[config.mk]
export PLATFORM = ihp-sg13g2
export DESIGN_NAME = vme_cycle_ctrl
export DESIGN_NICKNAME = d
export VERILOG_FILES = /design/src/rtl/ea4163_pkg.sv /design/src/rtl/vme_sync.sv /design/src/rtl/vme_cycle_ctrl.sv
export SDC_FILE = /design/constraint.sdc
export NUM_CORES = 1
export LEC_CHECK = 0
export ABC_AREA = 0
export BUFFER_PORTS_ARGS = -buffer_cell sg13g2_buf_4
export CAP_MARGIN = 30
export CORE_AREA = 22 22 86 89
export CTS_CLUSTER_DIAMETER = 150
export DETAILED_ROUTE_END_ITERATION = 10
export DIE_AREA = 0 0 108 111
export PLACE_DENSITY = 0.79
export SYNTH_ARGS = -nofsm -noshare
export SYNTH_HDL_FRONTEND = slang
export SYNTH_HIERARCHICAL = 1
export SYNTH_SLANG_ARGS = --single-unit
[constraint.sdc]
create_clock -name I_CLK_32M -period 1.3 [get_ports I_CLK_32M]
set_input_delay 0.26 -clock I_CLK_32M [delete_from_list [all_inputs] [get_ports I_CLK_32M]]
set_output_delay 0.26 -clock I_CLK_32M [all_outputs]
set_load 0.01 [all_outputs]
[src/rtl/ea4163_pkg.sv]
// Shared definitions for the EA4163 A16/D16 register window: FSM encoding,
// accepted address modifiers and the window base.
package ea4163_pkg;

  localparam logic [2:0] ST_IDLE   = 3'd0;
  localparam logic [2:0] ST_DECODE = 3'd1;
  localparam logic [2:0] ST_ACCESS = 3'd2;
  localparam logic [2:0] ST_ACK    = 3'd3;
  localparam logic [2:0] ST_NEGATE = 3'd4;
  localparam logic [2:0] ST_ERROR  = 3'd5;
  localparam logic [2:0] ST_IGNORE = 3'd6;

  localparam logic [5:0] AM_A16_NP  = 6'h29;
  localparam logic [5:0] AM_A16_SUP = 6'h2D;
  localparam logic [7:0] WIN_BASE   = 8'h7C;

  // Counter wide enough for the largest DTACK delay / negation length (15).
  localparam int CNT_W = 4;

  function automatic logic am_is_a16(input logic [5:0] am);
    return (am == AM_A16_NP) || (am == AM_A16_SUP);
  endfunction

endpackage

[src/rtl/vme_sync.sv]
// N-bit multi-stage synchroniser for asynchronous VME control lines.
// Resets to RST_VAL so the active-low strobes come up deasserted.
module vme_sync #(
  parameter int           N       = 4,
  parameter int           STAGES  = 2,
  parameter logic [N-1:0] RST_VAL = {N{1'b1}}
) (
  input  logic         clk_i,
  input  logic         rst_i,
  input  logic [N-1:0] d_i,
  output logic [N-1:0] q_o
);

  logic [N-1:0] stage_q [STAGES];

  // Shift chain; stage 0 is the only flop that sees the asynchronous input.
  always_ff @(posedge clk_i or posedge rst_i) begin
    if (rst_i) begin
      for (int i = 0; i < STAGES; i++) begin
        stage_q[i] <= RST_VAL;
      end
    end else begin
      stage_q[0] <= d_i;
      for (int i = 1; i < STAGES; i++) begin
        stage_q[i] <= stage_q[i-1];
      end
    end
  end

  assign q_o = stage_q[STAGES-1];

endmodule

[src/rtl/vme_cycle_ctrl.sv]
// VME slave data-transfer handshake for the EA4163 A16/D16 register window:
// sequences the cycle, pulses register-file strobes, drives DTACK/BERR and buffer enables.
import ea4163_pkg::*;

module vme_cycle_ctrl #(
  parameter int SYNC_STAGES = 2,
  parameter int DTACK_DLY   = 3,
  parameter int NEG_CYCLES  = 1
) (
  input  logic       I_CLK_32M,
  input  logic       I_VME_SYSRESET,
  input  logic       I_VME_AS,
  input  logic       I_VME_DS0,
  input  logic       I_VME_DS1,
  input  logic       I_VME_WR,
  input  logic [5:0] I_VME_AM,
  input  logic       I_SPACE_HIT,
  input  logic       I_REG_EXIST,
  output logic       O_VME_DTACK_D,
  output logic       O_VME_DTACK_EN,
  output logic       O_VME_BERR,
  output logic       O_RD_STB,
  output logic       O_WR_STB,
  output logic       O_RD_BUF_EN,
  output logic       O_WR_BUF_EN,
  output logic       O_BUSY
);

  localparam logic [CNT_W-1:0] DLY_LAST = CNT_W'(DTACK_DLY - 1);
  localparam logic [CNT_W-1:0] NEG_LAST = CNT_W'(NEG_CYCLES - 1);

  logic [3:0]       sync_s;
  logic             as_s, ds0_s, ds1_s, wr_s;
  logic             strobe_s, released_s, ds_low_s, am_ok_s;
  logic             entry_s, data_phase_s;

  logic [2:0]       state_q, state_d;
  logic [CNT_W-1:0] cnt_q, cnt_d;
  logic             rd_cyc_q, rd_cyc_d;
  logic             dtack_lvl_q, dtack_lvl_d;
  logic             dtack_en_q, dtack_en_d;
  logic             berr_q, berr_d;
  logic             rd_stb_q, rd_stb_d;
  logic             wr_stb_q, wr_stb_d;
  logic             rd_buf_q, rd_buf_d;
  logic             wr_buf_q, wr_buf_d;
  logic             busy_q, busy_d;

  vme_sync #(
    .N       (4),
    .STAGES  (SYNC_STAGES),
    .RST_VAL (4'b1111)
  ) u_sync (
    .clk_i (I_CLK_32M),
    .rst_i (I_VME_SYSRESET),
    .d_i   ({I_VME_WR, I_VME_DS1, I_VME_DS0, I_VME_AS}),
    .q_o   (sync_s)
  );

  assign {wr_s, ds1_s, ds0_s, as_s} = sync_s;
  assign strobe_s   = ~as_s & ~ds0_s & ~ds1_s;
  assign released_s = ds0_s & ds1_s;
  // Once decoded, only the data strobes keep the cycle alive; AS may rise early.
  assign ds_low_s   = ~ds0_s & ~ds1_s;
  assign am_ok_s    = am_is_a16(I_VME_AM);

  // Cycle sequencing, delay/negation counter and WRITE-line capture.
  always_comb begin
    state_d  = state_q;
    cnt_d    = cnt_q;
    rd_cyc_d = rd_cyc_q;
    case (state_q)
      ST_IDLE: begin
        if (strobe_s) begin
          state_d  = ST_DECODE;
          rd_cyc_d = wr_s;
        end else begin
          state_d = ST_IDLE;
        end
      end
      ST_DECODE: begin
        if (!strobe_s) begin
          state_d = ST_IDLE;
        end else if (am_ok_s && I_SPACE_HIT && I_REG_EXIST) begin
          state_d = ST_ACCESS;
          cnt_d   = {CNT_W{1'b0}};
        end else if (am_ok_s && I_SPACE_HIT) begin
          state_d = ST_ERROR;
        end else begin
          state_d = ST_IGNORE;
        end
      end
      ST_ACCESS: begin
        if (!ds_low_s) begin
          state_d = ST_IDLE;
        end else if (cnt_q == DLY_LAST) begin
          state_d = ST_ACK;
        end else begin
          cnt_d = cnt_q + CNT_W'(1'b1);
        end
      end
      ST_ACK: begin
        if (released_s) begin
          state_d = ST_NEGATE;
          cnt_d   = {CNT_W{1'b0}};
        end else begin
          state_d = ST_ACK;
        end
      end
      ST_NEGATE: begin
        if (cnt_q == NEG_LAST) begin
          state_d = ST_IDLE;
        end else begin
          cnt_d = cnt_q + CNT_W'(1'b1);
        end
      end
      ST_ERROR, ST_IGNORE: begin
        if (released_s) begin
          state_d = ST_IDLE;
        end else begin
          state_d = state_q;
        end
      end
      default: begin
        state_d = ST_IDLE;
      end
    endcase
  end

  // Output values for the coming clock, derived from the next state so the pins are flops.
  always_comb begin
    entry_s      = (state_d == ST_ACCESS) && (state_q != ST_ACCESS);
    data_phase_s = (state_d == ST_ACCESS) || (state_d == ST_ACK);
    rd_stb_d     = entry_s & rd_cyc_q;
    wr_stb_d     = entry_s & ~rd_cyc_q;
    rd_buf_d     = data_phase_s & rd_cyc_q;
    wr_buf_d     = data_phase_s & ~rd_cyc_q;
    dtack_en_d   = (state_d == ST_ACK) || (state_d == ST_NEGATE);
    dtack_lvl_d  = (state_d != ST_ACK);
    berr_d       = (state_d == ST_ERROR);
    busy_d       = (state_d != ST_IDLE);
  end

  // State and output registers; reset releases DTACK/BERR immediately.
  always_ff @(posedge I_CLK_32M or posedge I_VME_SYSRESET) begin
    if (I_VME_SYSRESET) begin
      state_q     <= ST_IDLE;
      cnt_q       <= {CNT_W{1'b0}};
      rd_cyc_q    <= 1'b1;
      dtack_lvl_q <= 1'b1;
      dtack_en_q  <= 1'b0;
      berr_q      <= 1'b0;
      rd_stb_q    <= 1'b0;
      wr_stb_q    <= 1'b0;
      rd_buf_q    <= 1'b0;
      wr_buf_q    <= 1'b0;
      busy_q      <= 1'b0;
    end else begin
      state_q     <= state_d;
      cnt_q       <= cnt_d;
      rd_cyc_q    <= rd_cyc_d;
      dtack_lvl_q <= dtack_lvl_d;
      dtack_en_q  <= dtack_en_d;
      berr_q      <= berr_d;
      rd_stb_q    <= rd_stb_d;
      wr_stb_q    <= wr_stb_d;
      rd_buf_q    <= rd_buf_d;
      wr_buf_q    <= wr_buf_d;
      busy_q      <= busy_d;
    end
  end

  assign O_VME_DTACK_D  = dtack_lvl_q;
  assign O_VME_DTACK_EN = dtack_en_q;
  assign O_VME_BERR     = berr_q;
  assign O_RD_STB       = rd_stb_q;
  assign O_WR_STB       = wr_stb_q;
  assign O_RD_BUF_EN    = rd_buf_q;
  assign O_WR_BUF_EN    = wr_buf_q;
  assign O_BUSY         = busy_q;

endmodule

; ---- Word-level counts from Yosys, hierarchy flattened
; Cells that the tools add are included.
[word_totals]
output_inout_bits = 8
reg_bits = 24
word_cells = 77
in_bits = 14
[classes]
n_addsub = 1
n_eq_ne = 21
bitwise_logic = 12
n_mux = 17
n_reduce_logical = 13
[ops]
columns = cell, n
row1 = $mux 4, 6
row2 = $mux 3, 7
row3 = $pmux 3 s6, 1
row4 = $pmux 4 s4, 1
row5 = $eq 3x3->1 const B, 5
row6 = $eq 3x2->1 const B, 4
row7 = $eq 6x6->1 const B, 2
row8 = $ne 2x2->1 const B, 6
row9 = $and 1x1->1, 8
row10 = $reduce_and 7->1, 1
row11 = $ne 3x2->1 const B, 2
row12 = $add 4x1->4 const B, 1
row13 = $eq 4x2->1 const B, 1
row14 = $logic_not 4->1, 1
row15 = $not 1->1, 4
row16 = $reduce_bool 4->1, 1
row17 = $eq 3x1->1 const B, 1
row18 = $logic_and 1x1->1, 3
row19 = $logic_not 3->1, 1
row20 = $logic_or 1x1->1, 3
row21 = $reduce_bool 3->1, 1
row22 = $mux 2, 1
row23 = $reduce_and 2->1, 1
row24 = $reduce_or 2->1, 1
row25 = $mux 1, 1

; ---- Depth between registers and ports, before layout
; Gate-level depths: netlist (run 1).
[depth]
ltp_word = 10
mapped_depth = 7

; ---- Modules after synthesis
; The synthesis (run 1) kept the hierarchy.
[by_module_without_submodules]
columns = module, instances, seq_area_each_um2, area_per_inst_um2, cells_per_inst
row1 = vme_cycle_ctrl, 1, 783.8, 1678.2, 103
row2 = vme_sync, 1, 391.9, 486.3, 21

; ---- Worst setup path before layout (run 1)
; Ideal clock, no wire load.
[synth_timing]
path_kind = flip-flop to flip-flop
start = reg u_sync.stage_q, in the netlist u_sync/q_o[1]
end = reg cnt_q[0]
stages_incl_launch_ff = 8
required_ns = 1.178
slack_ns = 0.204
setup_ns = 0.122
period_less_slack_ns = 1.096
t_arrival_ns = 0.973
path_cell_list = dfrbpq_1 -> inv_2 -> buf_1 -> or2_2 -> nor2_1 -> a221oi_1 -> or2_2 -> mux2_1
[synth_via]
elab_chain_len = 5
word_cells_on_any_way = 9
[synth_rtl]
columns = element, line
row1 = start: declaration, vme_sync.sv:14  ; logic [N-1:0] stage_q [STAGES];
row2 = start signal: indexed assignment, vme_sync.sv:25  ; stage_q[i] <= stage_q[i-1];
row3 = $not 1->1, "vme_cycle_ctrl.sv:61, vme_cycle_ctrl.sv:64"
row4 = $and 1x1->1 (2 in series), vme_cycle_ctrl.sv:61  ; assign strobe_s = ~as_s & ~ds0_s & ~ds1_s;
row5 = $ne 2x2->1 (no line), n/a
row6 = $reduce_and 7->1 (no line) (*), n/a
row7 = end signal: assignment, vme_cycle_ctrl.sv:148  ; cnt_q <= {CNT_W{1'b0}};
row8 = end signal: assignment, vme_cycle_ctrl.sv:160  ; cnt_q <= cnt_d;
row9 = end: declaration, vme_cycle_ctrl.sv:38  ; logic [CNT_W-1:0] cnt_q, cnt_d;
; Every way passes the cells marked *; elsewhere a longest branch is shown, timed or not.
; A chain may end at the register's enable or synchronous reset.

; ---- Final worst setup path (run 1)
[layout_timing]
start = reg state_q[1]
end = reg cnt_q[1]
[layout_via]
elab_chain_len = 3
word_cells_on_any_way = 13
[layout_rtl]
columns = element, line
row1 = start: declaration, vme_cycle_ctrl.sv:37  ; logic [2:0] state_q, state_d;
row2 = start signal: assignment, vme_cycle_ctrl.sv:159  ; state_q <= state_d;
row3 = "$eq 3x3->1, or another cell as far along", vme_cycle_ctrl.sv:72  ; case (state_q)
row4 = $reduce_bool 4->1 (no line) or $ne 2x2->1 (tied branches), n/a
row5 = $reduce_and 7->1 (no line), n/a
; Several ways; a longest one is shown, not always the timed one.

==> results of run 1 <==
==> flip-flops by register name, summed over array words and instances (netlist names) <==
name / cells
O_RD_BUF_EN: 1
O_BUSY: 1
O_VME_DTACK_EN: 1
O_RD_STB: 1
O_WR_BUF_EN: 1
state_q: 3
rd_cyc_q: 1
O_VME_DTACK_D: 1
O_WR_STB: 1
O_VME_BERR: 1
cnt_q: 4
u_sync/stage_q: 4
u_sync/q_o: 4
==> cell type report <==
class | count | area, sq um
multi-input cells | 75 | 775
fillers | 208 | 1660
repair buffers | 26 | 334
clock buffers | 5 | 45.4
flip-flops and latches | 24 | 1180
inverters | 18 | 114
==> synthesized netlist by cell type (all sizes together) <==
master | n | share of area (%)
nand2b | 6 | 2.5
nor2 | 9 | 3.0
o21ai | 5 | 2.1
a21oi | 4 | 1.7
nor4 | 3 | 2.5
nor2b | 1 | 0.42
mux2 | 2 | 1.7
nor3 | 7 | 3.6
inv | 18 | 5.3
or3 | 1 | 0.59
and2 | 2 | 0.84
a22oi | 2 | 1.0
or2 | 4 | 1.8
a21o | 4 | 2.3
and3 | 1 | 0.59
a221oi | 4 | 2.7
dfrbpq | 24 | 54
buf | 7 | 4.6
or4 | 1 | 0.67
nand2 | 9 | 3.0
nand3 | 7 | 2.9
nand3b | 3 | 1.8
==> layer usage <==
metal / track usage (%) / up-vias
Metal5: 0 / -
Metal4: 0 / 0
Metal3: 5.59 / 19
Metal2: 12.2 / 381
Metal1: - / 481
==> stage by stage <==
step | instance area [sq um] | worst slack (ps)
after CTS | 2440 | 159
after global routing | 2440 | 40.1
after detailed placement | 2400 | 59.1
final | 2440 | 145
after global placement | 2400 | 83.0
after floorplan | 2160 | 204
==> path summary, 6_finish.rpt <==
path                                   start           endpoint  cells past startpoint
min                                 I_VME_WR  u_sync/stage_q[7]                      2
min in group asynchronous     I_VME_SYSRESET           rd_cyc_q                      2
min reg2reg                u_sync/stage_q[5]      u_sync/q_o[1]                      0
max reg2reg                       state_q[1]           cnt_q[1]                      5
max                               state_q[1]           cnt_q[1]                      5
max in group asynchronous     I_VME_SYSRESET           O_WR_STB                      3
==> worst register-to-register path: cells and delay by family, from the launching register on <==
family,cells,stage delay [ps]
compound gates,3,490
simple gates,2,290
flops,1,260
==> logic make-up after synthesis <==
group,count (synthesis),share of synthesized area (%)
AO/OA/AOI/OAI,19,9.80
AND/OR/NAND/NOR,54,24.3
flip-flops,24,54.3
multiplexers,2,1.68
buffers and inverters,25,9.89
==> power by group <==
part,switching [W],internal [W],total (W)
logic,0.0000411,0.0000396,0.0000806
clock network,0.000129,0.0000767,0.000206
registers,0.00000978,0.00101,0.00102
total,0.000180,0.00113,0.00131
==> impl_metrics.toml, run 1 <==
[grt]
grt_pass1_wl_um = 5490
grt_usage_pct = 4.20
antenna_found_initial = 0
overflow = 0
grt_max_degree = 9
grt_pass1_vias = 857

[final_layout]
syn2layout_area_growth_pct = 12.9
fin_util_pct = 59.6
nets = 164
final_cell_mix = "24 x dfrbpq_1, 20 x buf_4"
instances_no_fill = 148
final_common_cell = "dfrbpq_1"
antenna_cells = 0
drive_above_1_share_pct = 27.0

[setup_path]
critPathKind = "flip-flop to flip-flop"
cp_slowest_cell = "dfrbpq_1"
worstPathCellList = "nand2b_1 -> a21oi_1 -> nand3b_1 -> o21ai_1 -> a21o_1"
crit_buf_inv = 0
path_delay_family = "compound AO/OA/AOI/OAI gates"
cp-end-kind = "flip-flop"
slowest_delay_ps = 260
required_ps = 1380
crit_arrival_ps = 1230
rrSetupSlack_ps = 150
worstSetupStartpointType = "flip-flop"
path_max_fanout = 8

[timing]
slew_violations = 0
finalCritPeriodShare_pct = 88.8
fmax_ghz = 0.866
final.min_clock_period_ps = 1150
whs_ps = 181
fin_tns_setup_ps = 0
worst_pin_slew_ps = 266
skew_ps = 3.01
hold_viol_final = 0
rsz0062_at_grt = "false"
fanout_violations = 0
max_slew_margin_pct = 89.4
setup_viol = 0

[clock_network]
postCtsSetupRepairBufs = 0
cts_tree = "built"
htreeDepth = 2
numCtsBuffers = 5
cts.sinks = 24
root_buffer = "buf_2"
cts_hold_buf = 0
cts_max_path_buffers = 2
post_cts_resized = 0
clk_latency_ps = 190
clkTransAtPathRegs_ps = 60

[route]
wl_metal3_um = 1180
wirelength_um = 3300
dr.pass1.iters = 4
topRoutingLayerUsed = "Metal4"
routed-wl-metal4_um = 81
drtIter0Drc = 106
ant_nets = 0
wl_per_cell_um = 22.3
drcViolationCount = 0
wl_metal2_um = 2040
via_per_inst = 5.95
via_count = 881

[floorplan]
num_rows = 17
dieHeight_um = 111
floorplan.io_pins = 22
core_region_area_sq_um = 4100
die_w_um = 108
tap_cells = 0
die-area_sq_um = 12000
start_util_pct = 52.8

[power]
p_total_w = 0.00131
peakVddDrop_mv = 3.65
power_density_nw_per_um2 = 535
p_leak_nw = 119

[hold_path]
hold_class = "input pin to flip-flop"

[synth]
ys_seq_area_share_pct = 54.3
syn_inst = 124
yosysWarnings = 4
syn_area_sq_um = 2160
yosysUniqueCellTypes = 27
syn_avg_cell_area_sq_um = 17.5
syn_nets = 138
synth_seq_cells = 24

[placed_design]
dp_cells = 143
dp_hpwl_um = 2720
portBuffers = 20
place_congestion = 0.512

[run]
max_cap_violations = 0

[outcome]
status = "complete, no violations"
No activity file was read; power rests on OpenSTA's default activity.
==> run 2: changes to the inputs <==
--- a/config.mk
+++ b/config.mk
@@ -13,6 +13,7 @@
 export DETAILED_ROUTE_END_ITERATION = 10
 export DIE_AREA = 0 0 108 111
 export PLACE_DENSITY = 0.79
+export RECOVER_POWER = 100
 export SYNTH_ARGS = -nofsm -noshare
 export SYNTH_HDL_FRONTEND = slang
 export SYNTH_HIERARCHICAL = 1
==> run 2 against run 1 <==
Against the previous run:
- clock power about the same
- hold slack improved by 2.9 ps
- global-route usage unchanged
==> impl_metrics.toml, run 2 (synthesized netlist as in run 1, its figures left out) <==
[timing]
rsz0062_at_grt = "false"
max_slew_margin_pct = 89.6
fanout_violations = 0
hold_viol_final = 0
finalCritPeriodShare_pct = 88.7
worst_pin_slew_ps = 261
final.min_clock_period_ps = 1150
slew_violations = 0
skew_ps = 2.85
fin_tns_setup_ps = 0
setup_viol = 0
fmax_ghz = 0.868

[outcome]
status = "complete, no violations"

[floorplan]
tap_cells = 0
dieHeight_um = 111
floorplan.io_pins = 22
die_w_um = 108
start_util_pct = 52.8
num_rows = 17
die-area_sq_um = 12000
core_region_area_sq_um = 4100

[setup_path]
cp-end-kind = "flip-flop"
rr_startpoint = "state_q[1]"
cp_slowest_cell = "dfrbpq_1"
path_max_fanout = 8
reg2reg_to = "cnt_q[1]"
worstSetupStartpointType = "flip-flop"
rrSetupSlack_ps = 150
slowest_delay_ps = 260
worstPathCellList = "nand2b_1 -> a21oi_1 -> nand3b_1 -> o21ai_1 -> a21o_1"
required_ps = 1380
critPathKind = "flip-flop to flip-flop"
crit_arrival_ps = 1230
r2r.worst_path.cells = 5

[route]
ant_nets = 0
topRoutingLayerUsed = "Metal4"
wirelength_um = 3290
drtIter0Drc = 107
dr.pass1.iters = 6
wl_metal3_um = 1180
wl_per_cell_um = 22.2
via_count = 865
via_per_inst = 5.84
drcViolationCount = 0
wl_metal2_um = 2080
routed-wl-metal4_um = 26

[grt]
grt_usage_pct = 4.20
antenna_found_initial = 0
grt_max_degree = 9
grt_pass1_vias = 857
overflow = 0
grt_pass1_wl_um = 5490

[clock_network]
post_cts_resized = 0
clk_latency_ps = 190
numCtsBuffers = 5
cts_tree = "built"
htreeDepth = 2
root_buffer = "buf_2"
cts.sinks = 24
clkTransAtPathRegs_ps = 60
postCtsSetupRepairBufs = 0
cts_hold_buf = 0
cts_max_path_buffers = 2

[run]
max_cap_violations = 0

[power]
peakVddDrop_mv = 3.66
power_density_nw_per_um2 = 542
p_leak_nw = 120
p_total_w = 0.00130

[placed_design]
dp_hpwl_um = 2720
place_congestion = 0.512
portBuffers = 20

[final_layout]
syn2layout_area_growth_pct = 11.1
fin_util_pct = 58.6
nets = 164
final_cell_mix = "24 x dfrbpq_1, 14 x inv_1, 11 x buf_4, 10 x buf_1"
antenna_cells = 0
final_common_cell = "dfrbpq_1"
drive_above_1_share_pct = 16.9

[hold_path]
min_to = "u_sync/stage_q[7]"
hold_class = "input pin to flip-flop"
hold_path_depth = 2
worstHoldStart = "I_VME_WR"
## run 2: cell count changes in the layout (fill, tap and decap cells not counted)
cell,change
buf_4,-9
dlygate4sd2_1,+5
inv_1,+5
inv_2,-5
buf_1,+4
or2_1,+1
or2_2,-1
## run 2: final cells by class
| cell class | count | area [sq um] |
|---|---|---|
| inverter | 18 | 105 |
| clock buffer | 5 | 45.4 |
| fill | 211 | 1700 |
| multi-input combinational | 75 | 773 |
| sequential | 24 | 1180 |
| timing repair buffer | 26 | 305 |
## run 2: power breakdown
group           total, W  switching, W  internal (W)
clock network   0.000206      0.000129     0.0000767
logic          0.0000772     0.0000404     0.0000367
registers        0.00102    0.00000971       0.00101
total            0.00130      0.000179       0.00112
## run 2: how the worst max path moves through the flow
stage | from | end | slack, ps | depth (start not counted)
finish | state_q[1] | cnt_q[1] | 150 | 5
global route | u_sync/q_o[2] | O_WR_STB | 40 | 6
CTS | state_q[2] | O_WR_STB | 160 | 5
detailed placement | I_VME_AM[4] | O_WR_STB | 60 | 6
global placement | I_VME_AM[4] | O_WR_STB | 80 | 6
floorplan | u_sync/q_o[1] | cnt_q[0] | 200 | 7
## run 2: critical path: cells and delay by family, from the launching register on
kind               cells  cell delay (ps)
DFF                    1              260
AOI/OAI and AO/OA      3              490
and+or+nand+nor        2              280
## run 2: routing by layer
layer,vias to the layer above,GRT usage (%)
Metal5,-,0
Metal4,0,0
Metal3,7,5.59
Metal2,376,12.2
Metal1,482,-
## run 2: per-stage QoR
stage	setup WS (ps)	instance area [sq um]	hold WS, ps	cells
finish	147	2400	183	148
global route	39.5	2400	150	148
CTS	159	2440	168	148
detailed placement	59.1	2400	188	143
global placement	83.0	2400	186	143
floorplan	204	2160	184	124
==> run 3: changes to the inputs <==
--- a/config.mk
+++ b/config.mk
@@ -8,11 +8,12 @@
 export ABC_AREA = 0
 export BUFFER_PORTS_ARGS = -buffer_cell sg13g2_buf_4
 export CAP_MARGIN = 30
-export CORE_AREA = 22 22 86 89
+export CORE_AREA = 22 22 89 92
+export CTS_BUF_LIST = sg13g2_buf_4 sg13g2_buf_8
 export CTS_CLUSTER_DIAMETER = 150
 export DETAILED_ROUTE_END_ITERATION = 10
-export DIE_AREA = 0 0 108 111
-export PLACE_DENSITY = 0.79
+export DIE_AREA = 0 0 111 114
+export PLACE_DENSITY = 0.75
 export RECOVER_POWER = 100
 export SYNTH_ARGS = -nofsm -noshare
 export SYNTH_HDL_FRONTEND = slang
==> constraint.sdc (replaced) <==
create_clock -name I_CLK_32M -period 1 [get_ports I_CLK_32M]
set_input_delay 0.2 -clock I_CLK_32M [delete_from_list [all_inputs] [get_ports I_CLK_32M]]
set_output_delay 0.2 -clock I_CLK_32M [all_outputs]
set_load 0.01 [all_outputs]
==> run 3 against run 2 <==
Against the previous run:
- the flow now finishes with violations (negative setup slack)
- highest routed layer unchanged
- register-to-register slack got worse by 190 ps
- sequential share of layout area fell by 5.7 points
- die area rose by 5.6%
- power rose by 42%
- largest cell class unchanged
- clock-buffer cell count did not move
- worst setup slack got worse by 190 ps
- critical path depth rose by 2
- global-route usage rose by 0.12 points
==> impl_metrics.toml, run 3 (synthesized netlist as in run 1, its figures left out) <==
[final_layout]
fillers = 234
drive_above_1_share_pct = 24.3
instances_no_fill = 181
final_cell_mix = "30 x buf_1, 18 x dfrbpq_1, 17 x inv_1, 17 x buf_4, 9 x nand2_1"
antenna_cells = 0
syn2layout_area_growth_pct = 26.8
design_area_sq_um = 2750
final_common_cell = "buf_1"
nets = 194

[grt]
grt_pass1_wl_um = 5910
grt_pass1_vias = 956
grt_max_degree = 9
antenna_found_initial = 0
grt_usage_pct = 4.31
overflow = 0

[route]
drcViolationCount = 0
dr.pass1.iters = 4
via_count = 1003
ant_nets = 0
wl_per_cell_um = 20.6
via_per_inst = 5.54
wirelength_um = 3730
drtIter0Drc = 96

[timing]
fmax_ghz = 0.956
skew_ps = 4.34
fanout_violations = 0
slew_violations = 0
final.min_clock_period_ps = 1050
max_slew_margin_pct = 90.8
finalCritPeriodShare_pct = 105
rsz0062_at_grt = "true"
fin_ws_ps = -46.5
worst_pin_slew_ps = 232
whs_ps = 128
setup_viol = 9
hold_viol_final = 0

[power]
p_switching_w = 0.000275
p_total_w = 0.00185
pwr-share-clk_pct = 21.4
intPower_w = 0.00158
pwr-share-seq_pct = 72.0
peakVddDrop_mv = 4.83
p_leak_nw = 129
switching_share_pct = 14.8
p_comb_share_pct = 6.6
power_density_nw_per_um2 = 674

[placed_design]
dp_slack_ps = -91.9
dp_hpwl_um = 2860
dpl_cell_area_sq_um = 2600
portBuffers = 20
dp_cells = 166
place_congestion = 0.494

[outcome]
status = "finished, violations left"
violations = "negative setup slack"

[setup_path]
required_ps = 1080
worstSetupStartpointType = "flip-flop"
cp_slowest_cell = "dfrbpq_1"
slowest_delay_ps = 180
critPathKind = "flip-flop to flip-flop"
path_max_fanout = 4
crit_arrival_ps = 1130
worstPathCellList = "inv_2 -> buf_2 -> and2_2 -> buf_1 -> a221oi_1 -> or2_2 -> mux2_1"
cp-end-kind = "flip-flop"
r2r.worst_path.cells = 7

[clock_network]
htreeDepth = 2
cts_hold_buf = 0
cts_max_path_buffers = 2
clk_latency_ps = 190
cts.sinks = 24
numCtsBuffers = 5
cts_tree = "built"
root_buffer = "buf_4"
clkTransAtPathRegs_ps = 50

[floorplan]
dieHeight_um = 114
die-area_sq_um = 12700
tap_cells = 0
core_region_area_sq_um = 4540
num_rows = 18
floorplan.io_pins = 22
die_w_um = 111
start_util_pct = 47.7

[hold_path]
hold_class = "input pin to flip-flop"
hold_path_depth = 2

[run]
max_cap_violations = 0
-- run 3: routing by layer --
layer	part of all wire, %	routed length, um	track usage, %
Metal3	34	1260	5.21
Metal4	7.8	291	0.636
Metal5	0	0	0
Metal2	59	2180	12.6
-- run 3: path summary, 6_finish.rpt --
path,from,end,slack (ps)
hold reg to reg,u_sync/stage_q[5],u_sync/q_o[1],200
setup reg to reg,u_sync/q_o[1],cnt_q[0],-50
setup / recovery,u_sync/q_o[1],cnt_q[0],-50
min in group asynchronous,I_VME_SYSRESET,O_WR_BUF_EN,510
max in group asynchronous,I_VME_SYSRESET,O_VME_DTACK_EN,230
hold / removal,I_VME_WR,u_sync/stage_q[7],130
-- run 3: power by group through the flow --
| stage | Combinational (W) | Sequential, W | Clock, W |
|---|---|---|---|
| after floorplan | 0.0000714 | 0.00135 | 0 |
| after global placement | 0.000117 | 0.00135 | 0 |
| after detailed placement | 0.000122 | 0.00135 | 0 |
| after CTS | 0.000124 | 0.00133 | 0.000417 |
| after global routing | 0.000135 | 0.00133 | 0.000459 |
| final | 0.000121 | 0.00133 | 0.000397 |
-- run 3: critical path, delay by kind of cell, from the launching register on --
| family | cells | cell delay (ps) |
|---|---|---|
| and+or+nand+nor | 2 | 250 |
| buffers and inverters | 3 | 190 |
| DFF | 1 | 180 |
| muxes | 1 | 160 |
| AOI/OAI and AO/OA | 1 | 150 |
-- run 3: timing repair --
| item | in CTS | in global routing |
|---|---|---|
| setup buffers | 1 | 7 |
| gates cloned | 0 | 0 |
| pin swaps | 1 | 16 |
| gates resized for setup | 3 | 13 |
| endpoints found under the setup margin | 9 | 13 |
-- run 3: layout make-up --
cell class | count | area [sq um] | share of cell area [%]
flip-flops and latches | 24 | 1190 | 43.2
multi-input cells | 75 | 798 | 29.1
repair buffers | 56 | 562 | 20.5
inverters | 18 | 109 | 3.97
clock buffers | 5 | 72.6 | 2.64
clock inverters | 3 | 16.3 | 0.595
-- run 3: metrics by stage --
step,setup TNS [ps],utilization (%)
after floorplan,-150,-
after global placement,-438,57.2
after detailed placement,-538,57.2
after CTS,-320,59.6
after global routing,-1090,60.5
final,-256,60.5
